$ cat src/rtl/pwm_pkg.sv
// Shared definitions for the PWM datapath: duty code type and counter widths.
package pwm_pkg;

  localparam int unsigned DUTY_W    = 4;
  localparam int unsigned PWM_CBITS = 13;

  typedef logic [DUTY_W-1:0] duty_t;

  // One code toward tgt; callers guarantee cur != tgt, so no wrap is possible.
  function automatic duty_t step_toward(duty_t cur, duty_t tgt);
    return (tgt > cur) ? duty_t'(cur + 1'b1) : duty_t'(cur - 1'b1);
  endfunction

endpackage

$ cat src/rtl/sw_debounce.sv
// Two-flop synchroniser plus whole-vector debouncer for the raw duty switches.
module sw_debounce #(
  parameter int unsigned W         = 4,
  parameter int unsigned DBNC_BITS = 4
) (
  input  logic         clk,
  input  logic         rst,
  input  logic [W-1:0] sw_raw_i,
  output logic [W-1:0] target_o,
  output logic [W-1:0] target_nxt_c,
  output logic         stable_o
);

  logic [W-1:0]         sync1_q, sync1_d;
  logic [W-1:0]         sync2_q, sync2_d;
  logic [W-1:0]         cand_q, cand_d;
  logic [DBNC_BITS-1:0] dcnt_q, dcnt_d;
  logic [W-1:0]         target_q, target_d;
  logic                 stable_q, stable_d;

  always_ff @(posedge clk) begin
    if (rst) begin
      sync1_q  <= '0;
      sync2_q  <= '0;
      cand_q   <= '0;
      dcnt_q   <= '0;
      target_q <= '0;
      stable_q <= 1'b0;
    end else begin
      sync1_q  <= sync1_d;
      sync2_q  <= sync2_d;
      cand_q   <= cand_d;
      dcnt_q   <= dcnt_d;
      target_q <= target_d;
      stable_q <= stable_d;
    end
  end

  // Any bit change restarts the count for the whole vector.
  always_comb begin
    sync1_d  = sw_raw_i;
    sync2_d  = sync1_q;
    cand_d   = cand_q;
    dcnt_d   = dcnt_q;
    target_d = target_q;
    stable_d = 1'b0;
    if (sync2_q != cand_q) begin
      cand_d = sync2_q;
      dcnt_d = '0;
    end else if (dcnt_q != '1) begin
      dcnt_d = DBNC_BITS'(dcnt_q + 1'b1);
    end else begin
      target_d = cand_q;
      stable_d = 1'b1;
    end
  end

  assign target_o     = target_q;
  assign target_nxt_c = target_d;
  assign stable_o     = stable_q;

endmodule

$ cat src/rtl/pwm_duty_ramp.sv
// Debounces the duty switches and slews the PWM duty code one step per ramp period.
module pwm_duty_ramp
  import pwm_pkg::*;
#(
  parameter int unsigned DBNC_BITS = 4,
  parameter int unsigned RAMP_BITS = 8
) (
  input  logic              clk,
  input  logic              rst,
  input  logic [DUTY_W-1:0] sw_raw,
  output logic [DUTY_W-1:0] duty,
  output logic              busy,
  output logic              step
);

  duty_t                target;
  duty_t                target_nxt;
  logic                 stable;

  duty_t                duty_q, duty_d;
  logic [RAMP_BITS-1:0] rcnt_q, rcnt_d;
  logic                 busy_q, busy_d;
  logic                 step_q, step_d;

  sw_debounce #(
    .W         (DUTY_W),
    .DBNC_BITS (DBNC_BITS)
  ) u_dbnc (
    .clk          (clk),
    .rst          (rst),
    .sw_raw_i     (sw_raw),
    .target_o     (target),
    .target_nxt_c (target_nxt),
    .stable_o     (stable)
  );

  always_ff @(posedge clk) begin
    if (rst) begin
      duty_q <= '0;
      rcnt_q <= '0;
      busy_q <= 1'b0;
      step_q <= 1'b0;
    end else begin
      duty_q <= duty_d;
      rcnt_q <= rcnt_d;
      busy_q <= busy_d;
      step_q <= step_d;
    end
  end

  // The prescaler keeps its phase across retargets; it only clears once duty has arrived.
  always_comb begin
    duty_d = duty_q;
    rcnt_d = rcnt_q;
    if (duty_q == target) begin
      rcnt_d = '0;
    end else begin
      rcnt_d = RAMP_BITS'(rcnt_q + 1'b1);
      if (rcnt_q == '1) begin
        duty_d = step_toward(duty_q, target);
      end
    end
    busy_d = (duty_d != target_nxt);
    step_d = (duty_d != duty_q);
  end

  assign duty = duty_q;
  assign busy = busy_q;
  assign step = step_q;

  a_duty_needs_step : assert property (@(posedge clk) disable iff (rst)
    (!$past(rst) && (duty != $past(duty))) |-> step)
    else $error("duty changed without step");

  a_duty_slew : assert property (@(posedge clk) disable iff (rst)
    !$past(rst) |-> (DUTY_W'(duty - $past(duty)) inside {4'd0, 4'd1, 4'd15}))
    else $error("duty moved by more than one code");

  a_busy_match : assert property (@(posedge clk) disable iff (rst)
    busy == (duty != target))
    else $error("busy inconsistent with duty/target");

  a_target_when_stable : assert property (@(posedge clk) disable iff (rst)
    (!$past(rst) && (target != $past(target))) |-> stable)
    else $error("target changed without stable input");

endmodule
$ cat config.mk
export PLATFORM = asap7
export DESIGN_NAME = pwm_duty_ramp
export DESIGN_NICKNAME = d
export VERILOG_FILES = /design/src/rtl/pwm_pkg.sv /design/src/rtl/sw_debounce.sv /design/src/rtl/pwm_duty_ramp.sv
export SDC_FILE = /design/constraint.sdc
export NUM_CORES = 1
export LEC_CHECK = 0
export ABC_AREA = 1
export BUFFER_PORTS_ARGS = -buffer_cell BUFx4_ASAP7_75t_R
export CORE_UTILIZATION = 60
export CORNER = TC
export DETAILED_ROUTE_END_ITERATION = 7
export GPL_TIMING_DRIVEN = 0
export PLACE_DENSITY = 0.81
export SLEW_MARGIN = 5
export SYNTH_ARGS = -nofsm -noshare
export SYNTH_HDL_FRONTEND = slang
export SYNTH_SLANG_ARGS = --single-unit
$ cat constraint.sdc
# times in ps, capacitances in fF
create_clock -name clk -period 510 [get_ports clk]
set_input_delay 51 -clock clk [delete_from_list [all_inputs] [get_ports clk]]
set_output_delay 51 -clock clk [all_outputs]
set_load 3 [all_outputs]
==> metrics.yaml, run 1 <==
io_buffers: 10
post_cts.repair.setup_buffers: 0
critPathMaxStageDelay_ps: 86
n_fill_cell: 233
cap_violations: 0
total_leakage_power_nw: 31.6
design_area_um2: 31.8
seq_power_share_pct: 48.4
synth_seq_cells: 34
m4_usage_pct: 2.45
fin_tns_setup_ps: 0
tightest_slew_ps: 77.4
combPwrFrac_pct: 4.4
ios: 12
track_usage_pct: 7.15
synthTopCellsByArea: "DFFHQNx1 (35%), NOR2x1 (9.1%), NAND3x1 (5.7%)"
die_h_um: 8.83
syn_to_final_growth_pct: 13.5
clk_latency_ps: 53
power_density_mw_per_mm2: 5250
syn-cell-area_um2: 28.0
cts_sinks: 34
drv_slew: 0
critPathCaptureType: "flip-flop"
die-width_um: 8.83
ys_warn_count: 1
cts_buffer_depth: 2
min_period_ps: 411
cts_tree: "done"
startpoint_type: "flip-flop"
busiest_layer: "M3"
final_common_cell: "DFFHQNx1"
synthFlopType: "DFFHQNx1"
synthCells: 209
vias: 1603
cts-root-buf: "BUFx2"
yosysTopAreaCell: "DFFHQNx1"
start_util_pct: 61.0
synthesis.nets: 216
cp_slowest_cell: "DFFHQNx1"
grt_max_degree: 13
p_clk_share_pct: 47.2
first_iter_violations: 36
crit_chain: "INVx3 -> NAND2x2 -> NAND2x1 -> NOR2x2 -> NAND2x2 -> NAND2x2 -> INVx1 -> FAx1 -> AND3x1 -> NOR2x1 -> XOR2x2 -> AOI21x1 -> AOI21x1"
antennaDiodeCount: 0
p_sw_share_pct: 20.4
drc: 0
overflow: 0
crit_top_cell: "NAND2x2"
status: "complete, no violations"
cp.arrival_ps: 448
clkTransAtPathRegs_ps: 35
synth-async-reset-ratio_pct: 0
drt-wirelength-per-cell_um: 1.45
rows: 25
synth-seq-area-share_pct: 35.4
gr-usage-m2_pct: 13.5
rsz0062_at_grt: "false"
vdd.ir_drop.worst_mv: 1.38
syn_area_per_cell_um2: 0.134
layout.nets: 233
worstPathMaxFanout: 6
dieArea_um2: 78.0
core_um2: 45.9
finalHoldViolCount: 0
ant_nets: 0
placed_area_um2: 30.5
holdBufCountCts: 0
yosys.area.top_type_share_pct: 35.4
finClkSkew_ps: 5.15
grt_pass1_wl_um: 713
switchingPower_mw: 0.0341
cts_buffers: 5
layout_common_cells: "DFFHQNx1 (34), NOR2x1 (29), INVx1 (25), NAND2x1 (17), AND3x1 (13)"
relSlewSlack_pct: 75.8
grtUsagem3_pct: 16.3
multi_input_area_um2: 15.9
path_class: "flip-flop to flip-flop"
timing.final.crit_share_pct: 80.5
hpwl_um: 334
fmax_mhz: 2440
hp-class: "input pin to flip-flop"
via_per_inst: 5.79
cts-resized-gates: 0
power_mw: 0.167
ff_latch_area_um2: 9.91
post-place-ws_ps: 103
grt_pass1_vias: 1665
htreeDepth: 2
yosysUniqueCellTypes: 30
drive_gt1_share_pct: 28.2
postLayoutSetupSlackWorst_ps: 99.4
routabilityCongestion: 0.507
p_int_mw: 0.133
routed_wl_um: 403
finalSetupViolCount: 0
dr.pass1.iters: 3
crit_required_ps: 548
Yosys cell counts (2+ instances only):
| cell | n |
|---|---|
| BUFx6f | 3 |
| OA21x2 | 5 |
| NOR2x1 | 29 |
| AO21x1 | 3 |
| XOR2x2 | 6 |
| NAND3x1 | 10 |
| XNOR2x2 | 2 |
| AND3x1 | 13 |
| INVx1 | 25 |
| NOR2x2 | 4 |
| BUFx2 | 2 |
| INVx4 | 2 |
| AOI21x1 | 8 |
| NAND3x2 | 2 |
| NAND2x1 | 17 |
| INVx3 | 3 |
| NOR3x1 | 4 |
| NAND2x2 | 5 |
| DFFHQNx1 | 34 |
| XNOR2x1 | 3 |
| AND2x2 | 9 |
| OAI21x1 | 12 |
through the flow:
| step | util (%) | hold slack, ps | std cells |
|---|---|---|---|
| floorplan | - | 48.9 | 209 |
| global placement | 66.4 | 49.1 | 269 |
| detailed placement | 66.4 | 50.1 | 269 |
| CTS | 69.3 | 17.0 | 277 |
| global route | 69.3 | 15.7 | 277 |
| finish | 69.3 | 18.0 | 277 |
metal layers:
layer	vias to the layer above	routed length [um]
M1	677	-
M2	878	148
M3	37	229
M4	11	18
M5	0	6
M6	0	0
M7	-	0
sequential cells by signal (all words and copies together) (netlist names):
name             count
busy                 1
u_dbnc.dcnt_q        4
duty                 4
rcnt_q               8
u_dbnc.sync1_q       4
step                 1
u_dbnc.target_o      4
u_dbnc.sync2_q       4
u_dbnc.cand_q        4
final cells by class:
class / instances / area share [%]
Clock inverter: 1 / 0.229
Buffer: 5 / 1.83
Tap cell: 50 / 4.58
Inverter: 32 / 5.18
Sequential cell: 34 / 31.2
Multi-Input combinational cell: 138 / 49.9
Timing Repair Buffer: 10 / 3.21
Clock buffer: 7 / 3.90
power groups by stage:
stage | combinational, mW | clock [mW] | sequential (mW)
5_1_grt | 0.00759 | 0.0814 | 0.0809
2_1_floorplan | 0.00595 | 0 | 0.0842
3_5_place_dp | 0.00732 | 0 | 0.0844
6_report | 0.00730 | 0.0789 | 0.0808
3_3_place_gp | 0.00713 | 0 | 0.0843
4_1_cts | 0.00733 | 0.0792 | 0.0809
worst max-delay path, delay by kind of cell (launching register included):
family | cells | cell delay [ps]
AOI/OAI and AO/OA | 2 | 23
xor gates and xnor gates | 1 | 38
adders and majority gates | 1 | 57
buffers and inverters | 2 | 46
DFF | 1 | 86
and+or+nand+nor | 7 | 144
logic make-up (layout without fill, tap and decap cells):
group	Yosys count	count (layout)	share of synthesized area, %
and+or+nand+nor	94	94	36.3
DFF	34	34	35.4
AOI/OAI and AO/OA	31	31	12.5
xor gates and xnor gates	12	12	7.08
adders and majority gates	1	1	0.728
buffers and inverters	37	55	7.96
worst paths after layout:
kind	startpoint	to	cells past startpoint	slack, ps
min reg2reg	u_dbnc.sync1_q[0]	u_dbnc.sync2_q[0]	1	49
max	duty[0]	busy	13	99
max reg2reg	duty[0]	busy	13	99
min	rst	duty[0]	2	18
Note: power is estimated with default switching activity, not from simulation.
==> run 2: changes to the inputs <==
Settings changed: ABC_AREA 1 to 0, CORE_UTILIZATION 60 to 54, PLACE_DENSITY 0.81 to 0.77.
Clock period 510 ps to 370 ps, I/O delays scaled along.
==> run 2 against run 1 <==
Area after synthesis is 7.0% lower. The flow now finishes with violations (negative setup slack). Synthesized cell count is 9.1% lower. Core utilization is 2.4 points lower. Die area is 2.6% higher. Combinational power is 55% higher. Sequential power is 39% higher. Hold slack worse by 14 ps. Register-to-register slack worse by 120 ps. Global-route usage is 0.099 points higher. Critical endpoint unchanged. First-iteration DRC count is 67% lower. Largest power group unchanged. Clock power is 25% lower.
==> metrics.yaml, run 2 <==
finalSetupViolCount: 1  # +1
synthFlopType: "DFFHQNx1"
dieArea_um2: 80.1  # +2.6%
cts_tree: "done"
io_buffers: 10  # unchanged
cts_buffer_depth: 2  # unchanged
m4_length_um: 29  # +61%
timing.final.crit_share_pct: 106  # +25 points
reg2reg_slack_ps: -21  # -120 ps
hp-class: "input pin to flip-flop"
finClkSkew_ps: 5.01  # -0.136 ps
synth_most_common_cell: "DFFHQNx1"
violations: "negative setup slack"
cts_buffers: 5  # unchanged
synth-async-reset-ratio_pct: 0  # unchanged
grt_pass1_wl_um: 719  # +0.84%
yosysTopAreaCell: "DFFHQNx1"
synth-seq-area-share_pct: 38.0  # +2.7 points
syn-cell-area_um2: 26.1  # -7.0%
layout_common_cells: "DFFHQNx1 (33), BUFx3 (22), NOR2x1 (18), INVx1 (15), AND3x1 (14)"
synthesis.nets: 197  # -8.8%
vias: 1751  # +9.2%
worstPathMaxFanout: 10  # +4
ant_nets: 0  # unchanged
cts_sinks: 34  # unchanged
first_iter_violations: 12  # -67%
worstRegToRegCells: 11  # -2
cp-startpoint: "duty[3]"
syn_to_final_growth_pct: 19.7
core_um2: 46.7  # +1.6%
finalHoldViolCount: 0  # unchanged
track_usage_pct: 7.25  # +0.099 points
synth_seq_cells: 34  # unchanged
grt_pass1_vias: 1689  # +1.4%
final_common_cell: "DFFHQNx1"
tightest_slew_ps: 55.5  # -21.9 ps
postLayoutSetupSlackWorst_ps: -20.7  # -120 ps
cp.arrival_ps: 434  # -14 ps
htreeDepth: 2  # unchanged
clk_latency_ps: 54  # about the same
startpoint_type: "flip-flop"
ys_warn_count: 1  # unchanged
routed_wl_um: 441  # +9.4%
largest_reg_flops: 8  # unchanged
grt_max_degree: 13  # unchanged
fmax_mhz: 2560  # +5.1%
hpwl_um: 314  # -5.9%
holdPathEnd: "step"
wl_m3_um: 242  # +5.7%
synthCells: 190  # -9.1%
drc: 0  # unchanged
antennaDiodeCount: 0  # unchanged
synthTopCellsByCount: "DFFHQNx1 (34), NOR2x1 (18), INVx1 (17)"
syn_area_per_cell_um2: 0.137  # +2.3%
path_class: "flip-flop to flip-flop"
die_h_um: 8.95  # +1.3%
power_mw: 0.182  # +8.9%
synthTopCellsByArea: "DFFHQNx1 (38%), NOR2x1 (6.0%), XNOR2x2 (5.5%)"
relSlewSlack_pct: 82.7  # +6.8 points
n_fill_cell: 251  # +7.7%
die-width_um: 8.95  # +1.3%
placed_area_um2: 28.7  # -5.8%
rows: 25  # unchanged
status: "finished, violations left"
m2Wirelength_um: 160  # +8.1%
drt-wirelength-per-cell_um: 1.58  # +8.3%
regMostFlops: "rcnt_q"
critPathCaptureType: "flip-flop"
overflow: 0  # unchanged
via_per_inst: 6.25  # +8.1%
hp-start: "rst"
reg2reg_from: "duty[3]"
yosys.area.top_type_share_pct: 38.0  # +2.7 points
cap_violations: 0  # unchanged
drive_gt1_share_pct: 43.0  # +15 points
r2r-end: "busy"
timing.hold.worst_path_depth: 2  # unchanged
drv_slew: 0  # unchanged
layout.nets: 236  # +1.3%
dr.pass1.iters: 3  # unchanged
design_area_um2: 31.2  # -1.9%
rsz0062_at_grt: "true"
total_leakage_power_nw: 32.9  # +4.0%
vdd.ir_drop.worst_mv: 1.51  # +9.8%
min_period_ps: 391  # -19.9 ps
ios: 12  # unchanged
cts-root-buf: "BUFx2"
clkTransAtPathRegs_ps: 37  # +2 ps
start_util_pct: 55.9  # -5.1 points
yosysUniqueCellTypes: 32  # +6.7%
crit_required_ps: 414  # -134 ps
power_density_mw_per_mm2: 5830  # +11%
routabilityCongestion: 0.514  # +1.3%
-- run 2: cell count changes after synthesis, sizes merged, moves of 5 or more --
cell,previous run,this run
INV,32,17
NOR2,33,18
NAND2,22,8
NAND3,12,2
OAI21,12,5
OR3,1,8
OR4,0,6
AOI21,8,3
BUF,5,10
-- run 2: final cells by class --
class                      count  area (um2)  share of cell area, %
inverter                      17       0.773                   2.48
buffer                         9       0.846                   2.71
tap                           50        1.46                   4.67
clock inverter                 3       0.248                  0.794
sequential                    34        9.93                   31.8
clock buffer                   5       0.365                   1.17
multi-input combinational    129        14.6                   46.8
timing repair buffer          33        2.97                   9.53
-- run 2: worst max-delay path by stage --
stage	end	slack, ps	cells past startpoint
after CTS	busy	-22	12
final	busy	-21	11
after detailed placement	busy	-56	11
after global routing	busy	-30	11
after floorplan	busy	-34	11
after global placement	busy	-51	11
-- run 2: through the flow --
stage	utilization, %	setup slack, ps	TNS, ps	std cells	hold slack (ps)
after floorplan	-	-33.7	-39.8	190	43.0
after global placement	61.6	-51.4	-70.6	250	48.8
after detailed placement	61.6	-56.3	-80.7	250	49.1
after CTS	66.0	-22.2	-22.2	274	1.80
after global routing	66.9	-30.2	-30.2	280	3.70
final	66.9	-20.7	-20.7	280	4.28
-- run 2: logic make-up after synthesis --
group	after synthesis	share of synthesized area, %
fa+ha+maj	1	0.783
xor+xnor	19	11.7
compound gates	30	14.8
buf+inv	27	6.10
flops	34	38.0
simple gates	79	28.5
-- run 2: per-layer routing --
| metal | up-vias | part of all wire [%] | global-route usage, % |
|---|---|---|---|
| M6 | 0 | 0 | 0 |
| M4 | 11 | 6.6 | 2.41 |
| M7 | - | 0 | 0 |
| M1 | 719 | - | - |
| M5 | 0 | 2.0 | 2.53 |
| M3 | 63 | 55 | 16.3 |
| M2 | 958 | 36 | 13.7 |
-- run 2: power breakdown --
| part | total (mW) | internal (mW) | switching (mW) |
|---|---|---|---|
| combinational | 0.0113 | 0.00608 | 0.00519 |
| clock | 0.0588 | 0.0178 | 0.0411 |
| sequential | 0.112 | 0.110 | 0.00192 |
| total | 0.182 | 0.134 | 0.0482 |
-- run 2: repair_timing --
action,in CTS,in global routing
setup buffers,16,3
endpoints found under the hold margin,0,4
resized for setup,2,0
pin swaps,4,8
hold buffers,0,4
endpoints found under the setup margin,2,2
-- run 2: worst max-delay path: stages, from the launching register on --
cell and delay (ps):
DFFHQNx1 59, BUFx3 26, XOR2x2 27, OR4x1 44
BUFx6f 28, AND2x4 22, FAx1 50, AND4x1 23
AOI21x1 18, XNOR2x2 39, NAND2x1 15, OA31x2 28
==> run 3: changes to the inputs <==
Settings changed: REMOVE_ABC_BUFFERS set to 1, TNS_END_PERCENT set to 5.
==> run 3 against run 2 <==
The run still ends with negative setup slack unresolved. Global-route usage down 0.42 points. Die area unchanged. Clock power up 62%. Clock-buffer cell count up 3. Core utilization down 1.1 points. Sequential share of layout area up 0.72 points. Via count down 2.6%. First-iteration DRC count up 67%. Sequential power about the same. Hold slack better by 1.8 ps. Largest cell class unchanged.
==> metrics.yaml, run 3 (same netlist as run 2, synthesis figures left out) <==
regMostFlops: "rcnt_q"
grt_max_degree: 17  # +4
critPathCaptureType: "flip-flop"
cts_tree: "done"
min_period_ps: 380  # -10.5 ps
combPwrFrac_pct: 4.2  # -2.0 points
dieArea_um2: 80.1  # unchanged
ios: 12  # unchanged
power_density_mw_per_mm2: 7030  # +21%
cts_buffer_depth: 2  # unchanged
final_common_cell: "DFFHQNx1"
dr.pass1.iters: 3  # unchanged
p_sw_share_pct: 20.8  # -5.6 points
cts_sinks: 34  # unchanged
routed_wl_um: 415  # -5.9%
vias: 1705  # -2.6%
total_leakage_power_nw: 32.4  # -1.5%
io_buffers: 11  # +1
dp_cells: 241  # -3.6%
cp_slowest_cell: "DFFHQNx2"
htreeDepth: 2  # unchanged
placed_area_um2: 27.8  # -3.2%
drt-wirelength-per-cell_um: 1.57  # -0.57%
rows: 25  # unchanged
drive_gt1_share_pct: 41.9  # -1.2 points
finClkSkew_ps: 4.64  # -0.378 ps
m4_length_um: 29  # unchanged
fin_util_pct: 65.8  # -1.1 points
drv_slew: 0  # unchanged
antennaDiodeCount: 0  # unchanged
cap_violations: 0  # unchanged
clkTransAtPathRegs_ps: 34  # -3 ps
cts_buffers: 5  # unchanged
drc: 0  # unchanged
fin_tns_setup_ps: -10.2  # +10.5 ps
holdBufCountCts: 0  # unchanged
die_h_um: 8.95  # unchanged
track_usage_pct: 6.83  # -0.42 points
stdcell_count: 265  # -5.4%
crit_chain: "XNOR2x2 -> AND2x2 -> AO32x2 -> AND2x4 -> FAx1 -> BUFx3 -> OR4x1 -> NOR2x1 -> OR3x1 -> AO211x2 -> OA31x2"
p_clk_share_pct: 44.0  # +12 points
design_area_um2: 30.7  # -1.6%
vdd.ir_drop.worst_mv: 2.80  # +85%
cp.arrival_ps: 422  # -13 ps
fmax_mhz: 2630  # +2.8%
finalHoldViolCount: 0  # unchanged
m2Wirelength_um: 153  # -4.4%
timing.final.crit_share_pct: 103  # -2.8 points
layout_common_cells: "DFFHQNx1 (29), NOR2x1 (18), INVx1 (15), AND3x1 (14), BUFx3 (13)"
tightest_slew_ps: 89.5  # +34.0 ps
largest_reg_flops: 8  # unchanged
hpwl_um: 292  # -7.1%
ant_nets: 0  # unchanged
violations: "negative setup slack"
whs_ps: 6.07  # +1.78 ps
layout.nets: 221  # -6.4%
crit_required_ps: 412  # -2 ps
switchingPower_mw: 0.0450  # -6.6%
syn_to_final_growth_pct: 17.8
critPathMaxStageDelay_ps: 73  # +14 ps
via_per_inst: 6.43  # +2.9%
rsz0062_at_grt: "true"
path_class: "flip-flop to flip-flop"
critPathTopFamily: "simple AND/OR/NAND/NOR gates"
post-place-ws_ps: -76.5  # -20.2 ps
n_fill_cell: 221  # -12%
relSlewSlack_pct: 72.0  # -11 points
seq_power_share_pct: 51.8  # -9.7 points
clk_latency_ps: 53  # about the same
cts-root-buf: "BUFx2"
worstPathMaxFanout: 3  # -7
overflow: 0  # unchanged
status: "finished, violations left"
startpoint_type: "flip-flop"
core_um2: 46.7  # unchanged
power_mw: 0.216  # +19%
p_int_mw: 0.171  # +28%
first_iter_violations: 20  # +8
hp-class: "input pin to flip-flop"
routabilityCongestion: 0.506  # -1.6%
wl_m3_um: 219  # -9.5%
path_buf_inv: 1  # -1
finalSetupViolCount: 1  # unchanged
start_util_pct: 55.9  # unchanged
grt_pass1_vias: 1571  # -7.0%
die-width_um: 8.95  # unchanged
postLayoutSetupSlackWorst_ps: -10.2  # +10.5 ps
grt_pass1_wl_um: 678  # -5.7%
==> run 3: cell count changes in the layout (fill, tap and decap cells not counted), sizes merged <==
cell  before  now
BUF       47   35
INV       20   17
==> run 3: layer usage <==
layer  share of wire, %  vias up  global-route usage (%)
M1                    -      689                       -
M2                   37      921                    13.4
M3                   53       82                    14.9
M4                  7.0       13                    1.99
M5                  3.1        0                    2.69
M6                    0        0                       0
M7                    0        -                       0
==> run 3: worst paths after layout <==
check / start / endpoint / slack [ps] / cells past startpoint
setup / recovery: duty[3] / busy / -10 / 11
hold / removal: sw_raw[1] / u_dbnc.sync1_q[1] / 6 / 2
setup reg to reg: duty[3] / busy / -10 / 11
hold reg to reg: u_dbnc.sync1_q[1] / u_dbnc.sync2_q[1] / 48 / 1
==> run 3: worst reg2reg max path, stage by stage (launching register included) <==
cell and delay (ps):
DFFHQNx2 73, XNOR2x2 36, AND2x2 20, AO32x2 30, AND2x4 21, FAx1 24
BUFx3 28, OR4x1 42, NOR2x1 17, OR3x1 22, AO211x2 28, OA31x2 27
==> run 3: what timing repair did <==
action,CTS,global route
pin swaps,9,6
endpoints found under the setup margin,3,1
resized for setup,12,0
setup buffers,13,3
==> run 3: cell type report <==
type	instances	area (um2)	area share [%]
Inverter	17	0.787	2.56
Multi-Input combinational cell	129	14.7	47.7
Timing Repair Buffer	27	2.70	8.78
Tap cell	50	1.46	4.75
Sequential cell	34	9.99	32.5
Clock buffer	8	1.12	3.66
==> run 3: power by group through the flow <==
| stage | clock, mW | sequential, mW | combinational [mW] |
|---|---|---|---|
| final | 0.0951 | 0.112 | 0.00904 |
| after global routing | 0.0989 | 0.112 | 0.00954 |
| after CTS | 0.0954 | 0.112 | 0.00909 |
| after detailed placement | 0 | 0.117 | 0.00903 |
| after global placement | 0 | 0.117 | 0.00889 |
| after floorplan | 0 | 0.116 | 0.00590 |
